===== config.mk =====
export PLATFORM = asap7
export DESIGN_NAME = pipe_hazard_ctrl
export DESIGN_NICKNAME = d
export VERILOG_FILES = /design/src/rtl/pipe_hazard_ctrl.sv
export SDC_FILE = /design/constraint.sdc
export NUM_CORES = 1
export LEC_CHECK = 0
export BUFFER_PORTS_ARGS = -buffer_cell BUFx2_ASAP7_75t_R
export CORE_AREA = 1 1 5.4 5.6
export CORNER = TC
export DETAILED_ROUTE_END_ITERATION = 10
export DIE_AREA = 0 0 6.4 6.6
export HOLD_SLACK_MARGIN = 2.0
export PLACE_DENSITY_LB_ADDON = 0.15
export SYNTH_ARGS = -nofsm -noshare
export SYNTH_HDL_FRONTEND = slang
export SYNTH_SLANG_ARGS = --single-unit

===== constraint.sdc =====
# times in ps, capacitances in fF
create_clock -name CLOCK -period 610 [get_ports CLOCK]
set_clock_uncertainty 10 [all_clocks]
set_input_delay 122 -clock CLOCK [delete_from_list [all_inputs] [get_ports CLOCK]]
set_output_delay 122 -clock CLOCK [all_outputs]
set_load 5 [all_outputs]

===== src/rtl/pipe_hazard_ctrl.sv =====
// pipe_hazard_ctrl: stall/flush sequencer for the 5-stage pipeline.
// Resolves data-memory waits, taken-branch flushes and load-use hazards,
// in that priority order, and drives the advance/flush/bubble controls of
// the PC and the IF/ID, ID/EX, EX/MEM and MEM/WB registers. A watchdog sets
// a sticky error when a memory access stays outstanding for MEM_WAIT_MAX
// cycles in MEM_WAIT.
// Optional feature: define PIPE_PERF_CNT_EN to add saturating stall-cycle
// and branch-flush performance counters (StallCycles_Out, FlushCount_Out).
module pipe_hazard_ctrl #(
  parameter int unsigned MEM_WAIT_MAX = 16,  // legal range 2..255
  parameter int unsigned CNT_WIDTH    = 32
) (
  input  logic                 CLOCK,
  input  logic                 RESET,
  input  logic [4:0]           ID_Rs_In,
  input  logic [4:0]           ID_Rt_In,
  input  logic                 ID_UsesRt_In,
  input  logic                 EX_MemRead_In,
  input  logic [4:0]           EX_Rd_In,
  input  logic                 EX_BranchTaken_In,
  input  logic                 MEM_Req_In,
  input  logic                 MEM_Ready_In,
  output logic                 PC_WriteEN_Out,
  output logic                 IFID_WriteEN_Out,
  output logic                 IDEX_WriteEN_Out,
  output logic                 EXMEM_WriteEN_Out,
  output logic                 IFID_Flush_Out,
  output logic                 IDEX_Flush_Out,
  output logic                 MEMWB_Bubble_Out,
  output logic [1:0]           State_Out,
  output logic                 Error_Out
`ifdef PIPE_PERF_CNT_EN
  ,
  output logic [CNT_WIDTH-1:0] StallCycles_Out,
  output logic [CNT_WIDTH-1:0] FlushCount_Out
`endif
);

  typedef enum logic [1:0] {
    ST_RUN        = 2'd0,
    ST_LOAD_STALL = 2'd1,
    ST_MEM_WAIT   = 2'd2
  } state_e;

  // Wide enough to hold MEM_WAIT_MAX itself (saturation value).
  localparam int unsigned WAIT_W = $clog2(MEM_WAIT_MAX + 1);
  localparam logic [WAIT_W-1:0] WAIT_MAX = WAIT_W'(MEM_WAIT_MAX);
  localparam logic [WAIT_W-1:0] WAIT_ONE = WAIT_W'(1);

  state_e            state;
  logic [WAIT_W-1:0] wait_cnt;
  logic              err;

  logic mem_blocked;
  logic rs_match;
  logic rt_match;
  logic hazard;
  logic branch_flush;
  logic load_stall;

  // Event decode. Once in MEM_WAIT the access is known to be outstanding,
  // so only MEM_Ready_In matters there; elsewhere a stall needs a request.
  always_comb begin
    mem_blocked  = (state == ST_MEM_WAIT) ? !MEM_Ready_In
                                          : (MEM_Req_In && !MEM_Ready_In);
    rs_match     = (EX_Rd_In == ID_Rs_In);
    rt_match     = ID_UsesRt_In && (EX_Rd_In == ID_Rt_In);
    // Register 0 is hard-wired, so a load targeting it never conflicts.
    // The cycle right after a load-use stall must not re-detect the same
    // pair, otherwise the bubble would be inserted twice.
    hazard       = EX_MemRead_In && (EX_Rd_In != 5'd0) && (rs_match || rt_match)
                   && (state != ST_LOAD_STALL);
    branch_flush = !mem_blocked && EX_BranchTaken_In;
    load_stall   = !mem_blocked && !EX_BranchTaken_In && hazard;
  end

  // Pipeline register controls, prioritised memory > branch > load-use.
  always_comb begin
    // NOTE: every output gets a default first so no path leaves one
    // unassigned, which would otherwise infer a latch.
    PC_WriteEN_Out    = 1'b1;
    IFID_WriteEN_Out  = 1'b1;
    IDEX_WriteEN_Out  = 1'b1;
    EXMEM_WriteEN_Out = 1'b1;
    IFID_Flush_Out    = 1'b0;
    IDEX_Flush_Out    = 1'b0;
    MEMWB_Bubble_Out  = 1'b0;
    if (RESET) begin
      // Keep clocking NOPs into every stage while reset is held.
      IFID_Flush_Out   = 1'b1;
      IDEX_Flush_Out   = 1'b1;
      MEMWB_Bubble_Out = 1'b1;
    end else if (mem_blocked) begin
      // Freeze everything; MEM/WB gets a bubble so the stalled access
      // does not write back repeatedly.
      PC_WriteEN_Out    = 1'b0;
      IFID_WriteEN_Out  = 1'b0;
      IDEX_WriteEN_Out  = 1'b0;
      EXMEM_WriteEN_Out = 1'b0;
      MEMWB_Bubble_Out  = 1'b1;
    end else if (branch_flush) begin
      // PC still advances so the branch target is loaded; the two
      // wrong-path instructions behind the branch are squashed.
      IFID_Flush_Out = 1'b1;
      IDEX_Flush_Out = 1'b1;
    end else if (load_stall) begin
      // Hold the consumer in ID and send a NOP down to EX for one cycle.
      PC_WriteEN_Out   = 1'b0;
      IFID_WriteEN_Out = 1'b0;
      IDEX_Flush_Out   = 1'b1;
    end
  end

  // Status outputs read as reset values while RESET is asserted, even
  // before the synchronous reset has taken effect on the registers.
  always_comb begin
    State_Out = RESET ? ST_RUN : state;
    Error_Out = !RESET && err;
  end

  // Sequencer state, memory-wait watchdog and sticky timeout flag.
  always_ff @(posedge CLOCK) begin
    // NOTE: reset is synchronous here, so it lives inside the clocked
    // block and the sensitivity list carries only the clock edge.
    if (RESET) begin
      // NOTE: state registers use non-blocking assignments so every
      // register samples pre-edge values regardless of statement order.
      state    <= ST_RUN;
      wait_cnt <= '0;
      err      <= 1'b0;
    end else if (mem_blocked) begin
      state <= ST_MEM_WAIT;
      if (state == ST_MEM_WAIT) begin
        if (wait_cnt != WAIT_MAX) begin
          wait_cnt <= wait_cnt + WAIT_ONE;
        end
        // Counter reaches WAIT_MAX on this edge (or already sits there).
        if (wait_cnt >= WAIT_MAX - WAIT_ONE) begin
          err <= 1'b1;
        end
      end else begin
        wait_cnt <= '0;
      end
    end else if (load_stall) begin
      state <= ST_LOAD_STALL;
    end else begin
      state <= ST_RUN;
    end
  end

`ifdef PIPE_PERF_CNT_EN
  localparam logic [CNT_WIDTH-1:0] CNT_ONE = CNT_WIDTH'(1);

  logic [CNT_WIDTH-1:0] stall_cnt;
  logic [CNT_WIDTH-1:0] flush_cnt;

  // Saturating counters of frozen-PC cycles and of branch flushes.
  always_ff @(posedge CLOCK) begin
    if (RESET) begin
      stall_cnt <= '0;
      flush_cnt <= '0;
    end else begin
      if (!PC_WriteEN_Out && (stall_cnt != '1)) begin
        stall_cnt <= stall_cnt + CNT_ONE;
      end
      if (branch_flush && (flush_cnt != '1)) begin
        flush_cnt <= flush_cnt + CNT_ONE;
      end
    end
  end

  // Counters read as zero while reset is held.
  always_comb begin
    StallCycles_Out = RESET ? '0 : stall_cnt;
    FlushCount_Out  = RESET ? '0 : flush_cnt;
  end
`endif

endmodule

# --- After elaboration in Yosys (flattened, before gate mapping) ---
# Index checks and enable logic that the tools add are counted.
totals:
  regBits: 8
  inputBits: 22
  out_inout_bits: 10
  wordCells: 51
classes:
  n_addsub: 1
  n_lt_le_gt_ge: 1
  eq_ne: 6
  muxes: 21
  reduce_logical: 18
op_table:
  columns: ["op", "count"]
  rows:
  - ["two-way mux 1 bit", 17]
  - ["equality test 5 bit", 2]
  - ["two-way mux 5 bit", 2]
  - ["logical AND 1 bit", 9]
  - ["adder 5 x 1 -> 5 bit (second input constant)", 1]
  - [">= comparator 5 x 4 -> 1 bit (second input constant)", 1]
  - ["!= test 5 bit (second input constant)", 1]
  - ["nonzero test 5 bit", 1]
  - ["logical NOT 1 bit", 4]
  - ["two-way mux 2 bit", 2]
  - ["!= test 2 x 1 -> 1 bit (second input constant)", 2]
  - ["AND reduction 3 bit", 1]
  - ["equality test 2 bit (second input constant)", 1]
  - ["AND reduction 2 bit", 1]
  - ["OR reduction 2 bit", 1]
  - ["logical OR 1 bit", 1]

# --- Longest topological paths before layout ---
# Gate-level depths: netlist of the first run.
depth:
  ltp_word: 10
  ltp_mapped: 6
  mapped_depth_nobuf: 5

# --- Worst setup path before layout of the first run ---
# No wires, ideal clock.
synth_timing:
  kind: "input to output"
  from: "input ID_Rt_In[4]"
  to: "output PC_WriteEN_Out"
  arrival_time_ps: 285.7
  required_time_ps: 478.0
  path_slack_ps: 192.3
  path_stages: 6
  path_buffers: 1
  path_cell_list: "XNOR2x1 > AND4x1 > AND3x1 > OA211x2 > OAI21x1 > BUFx2"
synth_via:
  elab_chain_len: 10
synth_lines:
  columns: ["element", "line_no", "source"]
  rows:
  - ["start, declared", "16", "input logic [4:0] ID_Rt_In,"]
  - ["equality test 5 bit", "67", "rt_match = ID_UsesRt_In && (EX_Rd_In == ID_Rt_In);"]
  - ["logical AND 1 bit", "67", null]
  - ["logical OR 1 bit", "71", "hazard = EX_MemRead_In && (EX_Rd_In != 5'd0) && (rs_match || rt_match)"]
  - ["logical AND 1 bit", "71", null]
  - ["logical AND 1 bit", "72", "&& (state != ST_LOAD_STALL);"]
  - ["logical AND 1 bit", "74", "load_stall = !mem_blocked && !EX_BranchTaken_In && hazard;"]
  - ["two-way mux 1 bit (4 in a row)", null, null]
  - ["end, declared", "23", "output logic PC_WriteEN_Out,"]
# No other way between the ends.

# --- Final worst setup path of the first run ---
layout_timing:
  from: "input EX_Rd_In[1]"
  to: "output IDEX_Flush_Out"
layout_via:
  elab_chain_len: 10
  elab_cells_between_ends: 13
  classes_between: "eq/ne: 2; mux: 4; reduce/logical: 7"
layout_lines:
  columns: ["element", "line_no", "source"]
  rows:
  - ["start, declared", "19", "input logic [4:0] EX_Rd_In,"]
  - ["equality test 5 bit", "67", null]
  - ["logical AND 1 bit", "67", null]
  - ["logical OR 1 bit", "71", null]
  - ["logical AND 1 bit *", "71", null]
  - ["logical AND 1 bit *", "72", null]
  - ["logical AND 1 bit *", "74", null]
  - ["two-way mux 1 bit *", "106", "end else if (load_stall) begin"]
  - ["two-way mux 1 bit *", "101", "end else if (branch_flush) begin"]
  - ["two-way mux 1 bit *", "93", "end else if (mem_blocked) begin"]
  - ["two-way mux 1 bit *", "88", "if (RESET) begin"]
  - ["end, declared", "28", "output logic IDEX_Flush_Out,"]
# Mark *: on every way between the ends. The rest lies on a longest branch, timed or not.

==> results of run 1 <==
final cells by class:
class / instances / area [sq um]
tap: 32 / 0.9331
timing repair buffer: 31 / 2.260
clock buffer: 3 / 0.2187
inverter: 11 / 0.4957
multi-input combinational: 55 / 6.240
sequential: 8 / 2.333
fill: 123 / 6.415
state kept, by name, indices dropped and copies added (netlist names):
name and cells:
wait_cnt 5, state 2, err 1
placed cells by master, fill, tap and decap left out:
master | netlist | final
AND2x2 | 2 | 2
AND3x1 | 3 | 3
AND3x2 | 1 | 1
AND4x1 | 3 | 3
AND5x1 | 1 | 1
AO211x2 | 1 | 1
AO21x1 | 8 | 8
AOI21x1 | 3 | 3
AOI221x1 | 1 | 1
BUFx2 | 3 | 34
DFFHQNx1 | 8 | 8
INVx1 | 10 | 10
INVx2 | 1 | 1
NAND2x1 | 6 | 6
NOR2x1 | 3 | 3
OA211x2 | 3 | 3
OA21x2 | 3 | 3
OAI21x1 | 1 | 1
OR2x2 | 1 | 1
OR3x1 | 3 | 3
OR4x1 | 1 | 1
OR5x1 | 1 | 1
XNOR2x1 | 4 | 4
XNOR2x2 | 6 | 6
cell usage after synthesis, drive strengths merged:
cell and count:
AO21 8, XNOR2 10, OA21 3, AND2 2, AOI221 1, OR5 1, OR3 3, DFFHQN 8
OR2 1, AND4 3, OR4 1, AND5 1, OA211 3, BUF 3, AND3 4, AOI21 3
AO211 1, NOR2 3, NAND2 6, OAI21 1, INV 11
per-layer routing:
metal / up-vias / share of wire, %
M1: 319 / -
M2: 404 / 33
M4: 20 / 11
M6: 0 / 0
M5: 0 / 9.3
M3: 54 / 46
M7: - / 0
worst min-delay path by stage:
stage / start / endpoint / slack [ps]
2_1_floorplan: wait_cnt[4]$_SDFFE_PP0P_ / err$_SDFFE_PP0P_ / 61
3_3_place_gp: err$_SDFFE_PP0P_ / err$_SDFFE_PP0P_ / 60
3_5_place_dp: err$_SDFFE_PP0P_ / err$_SDFFE_PP0P_ / 60
4_1_cts: err$_SDFFE_PP0P_ / err$_SDFFE_PP0P_ / 61
5_1_grt: err$_SDFFE_PP0P_ / err$_SDFFE_PP0P_ / 62
6_report: err$_SDFFE_PP0P_ / err$_SDFFE_PP0P_ / 60
power by group:
part | switching (uW) | internal [uW]
Sequential | 0.306 | 15.8
Clock | 5.36 | 5.03
Combinational | 5.95 | 6.10
Total | 11.6 | 27.0
through the flow:
step,worst slack [ps],instances
floorplan,192.3,77
global placement,180.3,137
detailed placement,177.1,137
CTS,176.1,140
global route,169.0,140
finish,176.6,140
logic make-up after synthesis:
family          count (synthesis)  synth area share (%)
simple gates                   25                 24.96
compound gates                 20                 24.33
buf+inv                        14                 7.692
flops                           8                 25.12
xor+xnor                       10                 17.90
worst register-to-register path: stages, from the launching register on:
cell and delay, ps:
DFFHQNx1 70, NAND2x1 36, AO21x1 42, OA21x2 31, OA21x2 21
==> metrics.md, run 1 <==
| Metric | Value |
|---|---|
| Outcome | `complete, no violations` |
| # port buffers | `31` |
| Max Freq | `2307 MHz` |
| 1st-iter DRT viols | `11` |
| Width of the die | `6.400 microns` |
| Max-slew violations | `0` |
| Worst min path class | `register to register` |
| GR peak layer | `M3` |
| # setup viols final | `0` |
| Origin of the worst setup path | `EX_Rd_In[1]` |
| Detailed Routing Iterations Pass 1 | `2` |
| Vias in the first global route | `867` |
| CP Data Arrival Time | `301 ps` |
| Synth top area share | `25.12%` |
| Power, Total | `38.59 uW` |
| CTS tree | `done` |
| Post-synthesis sequential area ratio | `25.12%` |
| Die area | `42.24 sq um` |
| Worst setup EP type | `output port` |
| WP buf/inv | `2` |
| Mapped Area | `9.287 sq um` |
| Tot GR Track Use | `6.213%` |
| WL per Instance | `1.379 microns` |
| Placer Congestion | `0.5096` |
| Fin nets | `132` |
| Type of origin of the critical path | `input port` |
| Hold-fix buffers, CTS | `0` |
| CTS H-tree lvls | `1` |
| Number of diodes | `0` |
| Routed Antenna Nets | `0` |
| Reg-to-Reg Start | `state[0]$_SDFF_PP0_` |
| Global Route M3 Usage | `12.73%` |
| Worst-case clock buffer depth | `2` |
| Share of cells above drive strength 1 | `48.15%` |
| Drt total wl | `193 microns` |
| Setup crit end | `IDEX_Flush_Out` |
| Leakage Power | `0.01027 uW` |
| M4 WL | `22 microns` |
| Core Util, Final | `66.05%` |
| Critical path depth | `7` |
| Setup CP Type | `input port to output port` |
| CTS Sinks | `8` |
| Period utilisation layout | `71.05%` |
| Cell area after layout | `12.48 sq um` |
| Avg Inst Size Synth | `0.1206 sq um` |
| Die Y | `6.600 microns` |
| Mapped Cells | `77` |
| Power per cell area | `3092 mW/mm^2` |
| IO Pins | `32` |
| Global routing usage on M2 | `10.33%` |
| M3 wire len | `88 microns` |
| Area leader, netlist | `DFFHQNx1` |
| Largest net degree at the start of global routing | `9` |
| Post-CTS sizing | `0` |
| Yosys warns | `1` |
| Max cap viols | `0` |
| Clock transition at the registers of the reported paths | `16 ps` |
| Distinct cell type count after synthesis | `24` |
| Clk Latency, worst-skew pair | `38 ps` |
| Placed inst area | `12.26 sq um` |
| Reg2Reg Depth | `4` |
| Post-route DRC | `0` |
| TritonCTS Buffers | `3` |
| Setup TNS | `0 ps` |
| Max FO, Critical Path | `3` |
| Most common cell on crit path | `BUFx2` |
| GR M4 Demand/Resource | `4.020%` |
| Clk root buf | `BUFx2` |
| DR vias/cell | `5.693` |
| RSZ-0062 raised after global routing | `no` |
| Worst VDD drop | `0.7630 mV` |
| Crit-path slowest cell | `OA211x2` |
| Final min period | `433.4 ps` |
| Slew headroom | `80.83%` |
| Setup bufs post-CTS | `0` |
| DP Wirelength | `172.8 microns` |
| Fin. Hold Viols | `0` |
| Largest stage delay, worst path | `31 ps` |
| Worst reg2reg setup slack | `392 ps` |
| Hold WS | `60.15 ps` |
| Total gr overflow | `0` |
| Starting density of the core | `49.15%` |
| Synthesized flop and latch total | `8` |
| CP cell instances | `BUFx2 > XNOR2x1 > AND4x1 > AND3x1 > OA211x2 > AO21x1 > BUFx2` |
| Row count | `16` |
| Synth top area cells | `DFFHQNx1, XNOR2x2, AO21x1` |
| Layout area overhead | `34.39%` |
| CORE AREA | `18.90 sq um` |
| Syn Nets | `99` |
| Global-route wire length before repair | `334 microns` |
| Worst Max-Slew Pin Slew | `61.36 ps` |
| Hold depth | `2` |
| WL M2 | `63 microns` |
| Top delay family on crit path | `simple AND/OR/NAND/NOR gates` |
| Via count | `797` |
| FF-to-FF End | `wait_cnt[1]$_SDFFE_PP0P_` |
| CP required | `478 ps` |
(Power assumes the default switching activity.)
==> run 2: changes to the inputs <==
--- a/config.mk
+++ b/config.mk
@@ -6,10 +6,10 @@
 export NUM_CORES = 1
 export LEC_CHECK = 0
 export BUFFER_PORTS_ARGS = -buffer_cell BUFx2_ASAP7_75t_R
-export CORE_AREA = 1 1 5.4 5.6
+export CORE_AREA = 1 1 5.8 6
 export CORNER = TC
 export DETAILED_ROUTE_END_ITERATION = 10
-export DIE_AREA = 0 0 6.4 6.6
+export DIE_AREA = 0 0 6.8 7
 export HOLD_SLACK_MARGIN = 2.0
 export PLACE_DENSITY_LB_ADDON = 0.15
 export SYNTH_ARGS = -nofsm -noshare
==> constraint.sdc (replaced) <==
# times in ps, capacitances in fF
create_clock -name CLOCK -period 370 [get_ports CLOCK]
set_clock_uncertainty 10 [all_clocks]
set_input_delay 74 -clock CLOCK [delete_from_list [all_inputs] [get_ports CLOCK]]
set_output_delay 74 -clock CLOCK [all_outputs]
set_load 5 [all_outputs]
==> run 2 against run 1 <==
  * Critical path depth down 2
  * Via count down 3.1%
  * Global-route usage down 0.95 points
  * Combinational power rose by 64%
  * Wire length shrank 0.52%
  * Total power increased by 64%
  * Register-to-register slack got worse by 240 ps
  * Worst hold slack worse by 9.8 ps
  * Die area grew 13%
  * Highest routed layer unchanged
  * Sequential share of layout area decreased by 0.17 points
  * Critical endpoint unchanged
==> metrics.md, run 2 (synthesis gave the netlist of run 1 again) <==
| Metric | Value |
|---|---|
| Die Y | `7 microns (+6.1%)` |
| RSZ-0062 raised after global routing | `no` |
| Number of diodes | `0 (unchanged)` |
| Hold-fix buffers, CTS | `0 (unchanged)` |
| Routed Antenna Nets | `0 (unchanged)` |
| Clk Latency, worst-skew pair | `37 ps (about the same)` |
| DP Wirelength | `167.7 microns (-3.0%)` |
| Via count | `772 (-3.1%)` |
| Cell Int Power | `44.47 uW (+65%)` |
| Max-slew violations | `0 (unchanged)` |
| Leakage Power | `0.01027 uW (unchanged)` |
| # setup viols final | `0 (unchanged)` |
| Clk root buf | `BUFx2` |
| Share of cells above drive strength 1 | `48.15% (unchanged)` |
| Outcome | `complete, no violations` |
| CTS tree | `done` |
| IO Pins | `32 (unchanged)` |
| Tot GR Track Use | `5.260% (-0.95 points)` |
| Drt total wl | `192 microns (-0.52%)` |
| Most common cell on crit path | `AO21x1` |
| Sequential Power Share | `42.0% (+0.2 points)` |
| Clock transition at the registers of the reported paths | `16 ps (about the same)` |
| Post-route DRC | `0 (unchanged)` |
| Starting density of the core | `40.21% (-8.9 points)` |
| CTS H-tree lvls | `1 (unchanged)` |
| Sw power | `18.82 uW (+62%)` |
| Post-CTS sizing | `0 (unchanged)` |
| Global-route wire length before repair | `316 microns (-5.4%)` |
| CORE AREA | `23.09 sq um (+22%)` |
| Placed inst area | `12.38 sq um (+0.95%)` |
| Largest register FFs | `5 (unchanged)` |
| Most frequent cells in the layout | `BUFx2, INVx1, AO21x1, DFFHQNx1` |
| Vias in the first global route | `814 (-6.1%)` |
| Switching Fraction | `29.73% (-0.37 points)` |
| Type of origin of the critical path | `register` |
| Fin nets | `132 (unchanged)` |
| # port buffers | `31 (unchanged)` |
| Detailed Routing Iterations Pass 1 | `3 (+1)` |
| Max Freq | `2900 MHz` |
| Top delay family on crit path | `compound AO/OA/AOI/OAI gates` |
| Die area | `47.60 sq um (+13%)` |
| Period utilisation layout | `93.18%` |
| Power, Total | `63.31 uW (+64%)` |
| Setup TNS | `0 ps (unchanged)` |
| TritonCTS Buffers | `3 (unchanged)` |
| Largest net degree at the start of global routing | `9 (unchanged)` |
| DR vias/cell | `5.361 (-5.8%)` |
| Biggest registers after layout | `wait_cnt x5, state x2, err x1` |
| Placer Congestion | `0.4617 (-9.4%)` |
| Final min period | `344.8 ps` |
| Worst-case clock buffer depth | `2 (unchanged)` |
| Max cap viols | `0 (unchanged)` |
| Worst Max-Slew Pin Slew | `59.75 ps (-1.606 ps)` |
| Crit-path slowest cell | `DFFHQNx1` |
| Setup CP Type | `register to output port` |
| Cell area after layout | `12.60 sq um (+0.93%)` |
| Worst setup EP type | `output port` |
| Row count | `18 (+2)` |
| Largest stage delay, worst path | `71 ps (+40 ps)` |
| Worst min path class | `input port to register` |
| Layout area overhead | `35.64%` |
| Power per cell area | `5025 mW/mm^2 (+63%)` |
| Fin. Hold Viols | `0 (unchanged)` |
| CP required | `286 ps (-192 ps)` |
| WL per Instance | `1.333 microns (-3.3%)` |
| CTS Sinks | `8 (unchanged)` |
| CP Data Arrival Time | `261 ps (-41 ps)` |
| WP buf/inv | `1 (-1)` |
| Largest register by flop count | `wait_cnt` |
| Clk network pwr share | `26.5% (-0.4 points)` |
| Total gr overflow | `0 (unchanged)` |
| Slew headroom | `81.33% (+0.50 points)` |
| Max FO, Critical Path | `6 (+3)` |
| CP cell instances | `NAND2x1 > AO21x1 > AO21x1 > AO21x1 > BUFx2` |
| Worst VDD drop | `1.696 mV (+120%)` |
| Setup bufs post-CTS | `0 (unchanged)` |
| Commonest non-fill, non-tap cell in the layout | `BUFx2` |
| 1st-iter DRT viols | `24 (+13)` |
| Width of the die | `6.800 microns (+6.2%)` |
| Combinational fraction of design power | `31.5% (+0.2 points)` |
[run 2: area by class of cell]
| type | count | area, sq um |
|---|---|---|
| clock buffers | 3 | 0.2187 |
| fillers | 130 | 10.50 |
| inverters | 11 | 0.4957 |
| multi-input cells | 55 | 6.240 |
| flip-flops and latches | 8 | 2.333 |
| well taps | 36 | 1.050 |
| repair buffers | 31 | 2.260 |
[run 2: routing by layer]
metal  global-route usage (%)  up-vias  wire (microns)
M1                          -      320               -
M2                      11.34      378              71
M3                      8.857       55              80
M4                      3.247       19              24
M5                      2.837        0              15
M6                          0        0               0
M7                          0        -               0
[run 2: power by group through the flow]
stage	clock network (uW)	logic [uW]	registers, uW
floorplan	0	12.9	27.3
global placement	0	20.0	27.4
detailed placement	0	20.0	27.4
CTS	17.1	20.1	26.6
global route	18.1	20.7	26.6
finish	16.8	19.9	26.6
[run 2: metrics by stage]
stage	worst slack [ps]	std cells	util, %	hold WS, ps
after floorplan	48.32	77	-	60.62
after detailed placement	35.00	141	53.60	59.92
after global routing	15.08	144	54.55	49.82
after global placement	36.95	141	53.60	60.09
final	25.22	144	54.55	50.36
after CTS	25.12	144	54.55	50.14
[run 2: final timing paths]
path | start | cells after the start | endpoint | slack [ps]
min reg2reg | err$_SDFFE_PP0P_ | 2 | err$_SDFFE_PP0P_ | 59
max reg2reg | state[0]$_SDFF_PP0_ | 4 | wait_cnt[1]$_SDFFE_PP0P_ | 148
min | RESET | 2 | wait_cnt[3]$_SDFFE_PP0P_ | 50
max | state[0]$_SDFF_PP0_ | 5 | IDEX_Flush_Out | 25
[run 2: worst reg2reg max path, delay by kind of cell (launching register included)]
family	cells	stage delay, ps
AOI/OAI and AO/OA	3	93
DFF	1	71
and+or+nand+nor	1	37
==> run 3: changes to the inputs <==
--- a/config.mk
+++ b/config.mk
@@ -6,11 +6,13 @@
 export NUM_CORES = 1
 export LEC_CHECK = 0
 export BUFFER_PORTS_ARGS = -buffer_cell BUFx2_ASAP7_75t_R
-export CORE_AREA = 1 1 5.8 6
+export CORE_AREA = 2 2 6.8 7
 export CORNER = TC
+export CTS_CLUSTER_SIZE = 16
 export DETAILED_ROUTE_END_ITERATION = 10
-export DIE_AREA = 0 0 6.8 7
+export DIE_AREA = 0 0 8.8 9
 export HOLD_SLACK_MARGIN = 2.0
+export MAX_ROUTING_LAYER = M5
 export PLACE_DENSITY_LB_ADDON = 0.15
 export SYNTH_ARGS = -nofsm -noshare
 export SYNTH_HDL_FRONTEND = slang
==> run 3 against run 2 <==
  * Cell area down 0.46%
  * Cell count fell by 1.4%
  * Core utilization is 3.6 points higher
  * Worst hold slack got worse by 0.24 ps
  * Largest cell class unchanged
  * Wire length is 20% higher
  * Register-to-register slack better by 2 ps
  * Total power increased by 0.57%
  * Largest power group unchanged
  * Non-clock buffer count stayed put
  * Combinational power about the same
  * Sequential power barely moved
  * Sequential cell count did not move
  * Global-route usage fell by 0.23 points
==> metrics.md, run 3 (synthesis gave the netlist of run 1 again) <==
| Metric | Value |
|---|---|
| Outcome | `complete, no violations` |
| CP Data Arrival Time | `259 ps (-2 ps)` |
| Worst min path class | `input port to register` |
| Setup TNS | `0 ps (unchanged)` |
| Clk root buf | `BUFx2` |
| RSZ-0062 raised after global routing | `no` |
| Fin nets | `132 (unchanged)` |
| Worst Max-Slew Pin Slew | `59.37 ps (-0.3815 ps)` |
| Global-route wire length before repair | `369 microns (+17%)` |
| WL M2 | `65 microns (-8.5%)` |
| Clk Latency, worst-skew pair | `38 ps (about the same)` |
| CTS tree | `done` |
| Worst-case clock buffer depth | `2 (unchanged)` |
| Drt total wl | `230 microns (+20%)` |
| Largest net degree at the start of global routing | `9 (unchanged)` |
| TritonCTS Buffers | `3 (unchanged)` |
| Post-route DRC | `0 (unchanged)` |
| DP Wirelength | `205.8 microns (+23%)` |
| Detailed Routing Iterations Pass 1 | `3 (unchanged)` |
| Total gr overflow | `0 (unchanged)` |
| Inst Count DP | `139 (-1.4%)` |
| 1st-iter DRT viols | `3 (-88%)` |
| Hold-fix buffers, CTS | `0 (unchanged)` |
| Clock transition at the registers of the reported paths | `17 ps (about the same)` |
| Global Route M3 Usage | `6.205% (-2.7 points)` |
| Width of the die | `8.800 microns (+29%)` |
| CP cell instances | `NAND2x1 > AO21x1 > AO21x1 > AO21x1 > BUFx2` |
| Tot GR Track Use | `5.026% (-0.23 points)` |
| Leakage Power | `0.01027 uW (unchanged)` |
| Max cap viols | `0 (unchanged)` |
| Period utilisation layout | `92.72% (-0.46 points)` |
| Number of diodes | `0 (unchanged)` |
| # port buffers | `31 (unchanged)` |
| Starting density of the core | `43.07% (+2.9 points)` |
| Layout area overhead | `35.01%` |
| Largest register by flop count | `wait_cnt` |
| Largest register FFs | `5 (unchanged)` |
| Vias in the first global route | `842 (+3.4%)` |
| Worst VDD drop | `1.769 mV (+4.3%)` |
| M3 wire len | `97 microns (+21%)` |
| Most frequent cells in the layout | `BUFx2, INVx1, AO21x1, DFFHQNx1` |
| Max FO, Critical Path | `6 (unchanged)` |
| Global routing usage on M2 | `6.194% (-5.1 points)` |
| Share of cells above drive strength 1 | `48.15% (unchanged)` |
| WL per Instance | `1.620 microns (+21%)` |
| Die Y | `9 microns (+29%)` |
| Post-CTS sizing | `0 (unchanged)` |
| Type of origin of the critical path | `register` |
| Setup bufs post-CTS | `0 (unchanged)` |
| Power, Total | `63.67 uW (+0.57%)` |
| IO Pins | `32 (unchanged)` |
| CP required | `286 ps (about the same)` |
| DR vias/cell | `5.690 (+6.1%)` |
| Post-Layout Cell Count | `142 (-1.4%)` |
| GR M4 Demand/Resource | `3.335% (+0.088 points)` |
| Hold WS | `50.12 ps (-0.2385 ps)` |
| GR peak layer | `M3` |
| Commonest non-fill, non-tap cell in the layout | `BUFx2` |
| CTS H-tree lvls | `1 (unchanged)` |
| Placer Congestion | `0.5831 (+26%)` |
| Final min period | `343.1 ps (-1.702 ps)` |
| Biggest registers after layout | `wait_cnt x5, state x2, err x1` |
| Fin. Hold Viols | `0 (unchanged)` |
| Power per cell area | `5078 mW/mm^2 (+1.0%)` |
| M4 WL | `35 microns (+46%)` |
| CORE AREA | `21.56 sq um (-6.6%)` |
| Via count | `808 (+4.7%)` |
| Crit-path slowest cell | `DFFHQNx1` |
| Die area | `79.20 sq um (+66%)` |
| Most common cell on crit path | `AO21x1` |
| Routed Antenna Nets | `0 (unchanged)` |
| Slew headroom | `81.45% (+0.12 points)` |
| Setup CP Type | `register to output port` |
| CTS Sinks | `8 (unchanged)` |
| Worst setup EP type | `output port` |
| Row count | `17 (-1)` |
| Largest stage delay, worst path | `70 ps (about the same)` |
| Max-slew violations | `0 (unchanged)` |
| Max Freq | `2915 MHz (+0.50%)` |
| # setup viols final | `0 (unchanged)` |
## run 3: cell counts in the layout (fill, tap and decap cells not counted)
Identical to the previous run, type by type.
## run 3: through the flow
step           area (sq um)  utilization [%]  setup WS [ps]
2_1_floorplan         9.287                -          48.32
3_3_place_gp          12.32            57.13          36.27
3_5_place_dp          12.32            57.13          34.31
4_1_cts               12.54            58.15          25.90
5_1_grt               12.54            58.15          15.40
6_report              12.54            58.15          26.92
## run 3: area by class of cell
cell class / instances / area (sq um)
Multi-Input combinational cell: 55 / 6.240
Sequential cell: 8 / 2.333
Timing Repair Buffer: 31 / 2.260
Clock buffer: 3 / 0.2187
Inverter: 11 / 0.4957
Fill cell: 130 / 9.025
Tap cell: 34 / 0.9914
## run 3: path summary, 6_finish.rpt
check,start,to,slack (ps),depth (start not counted)
worst max-delay path,state[0]$_SDFF_PP0_,IDEX_Flush_Out,27,5
worst min-delay path,RESET,wait_cnt[4]$_SDFFE_PP0P_,50,2
worst max register to register,state[0]$_SDFF_PP0_,wait_cnt[1]$_SDFFE_PP0P_,150,4
worst min register to register,err$_SDFFE_PP0P_,err$_SDFFE_PP0P_,60,2
## run 3: power breakdown
group	internal [uW]	switching (uW)	total, uW
registers	26.1	0.474	26.6
logic	10.1	10.0	20.1
clock network	8.30	8.71	17.0
## run 3: routing by layer
metal,part of all wire [%],up-vias
M4,15,25
M6,0,0
M3,42,63
M5,14,0
M2,28,401
M1,-,319
M7,0,-
## run 3: worst max-delay path, delay by kind of cell (launching register included)
family | cells | cell delay [ps]
compound gates | 3 | 87
buf+inv | 1 | 27
flops | 1 | 70
simple gates | 1 | 35
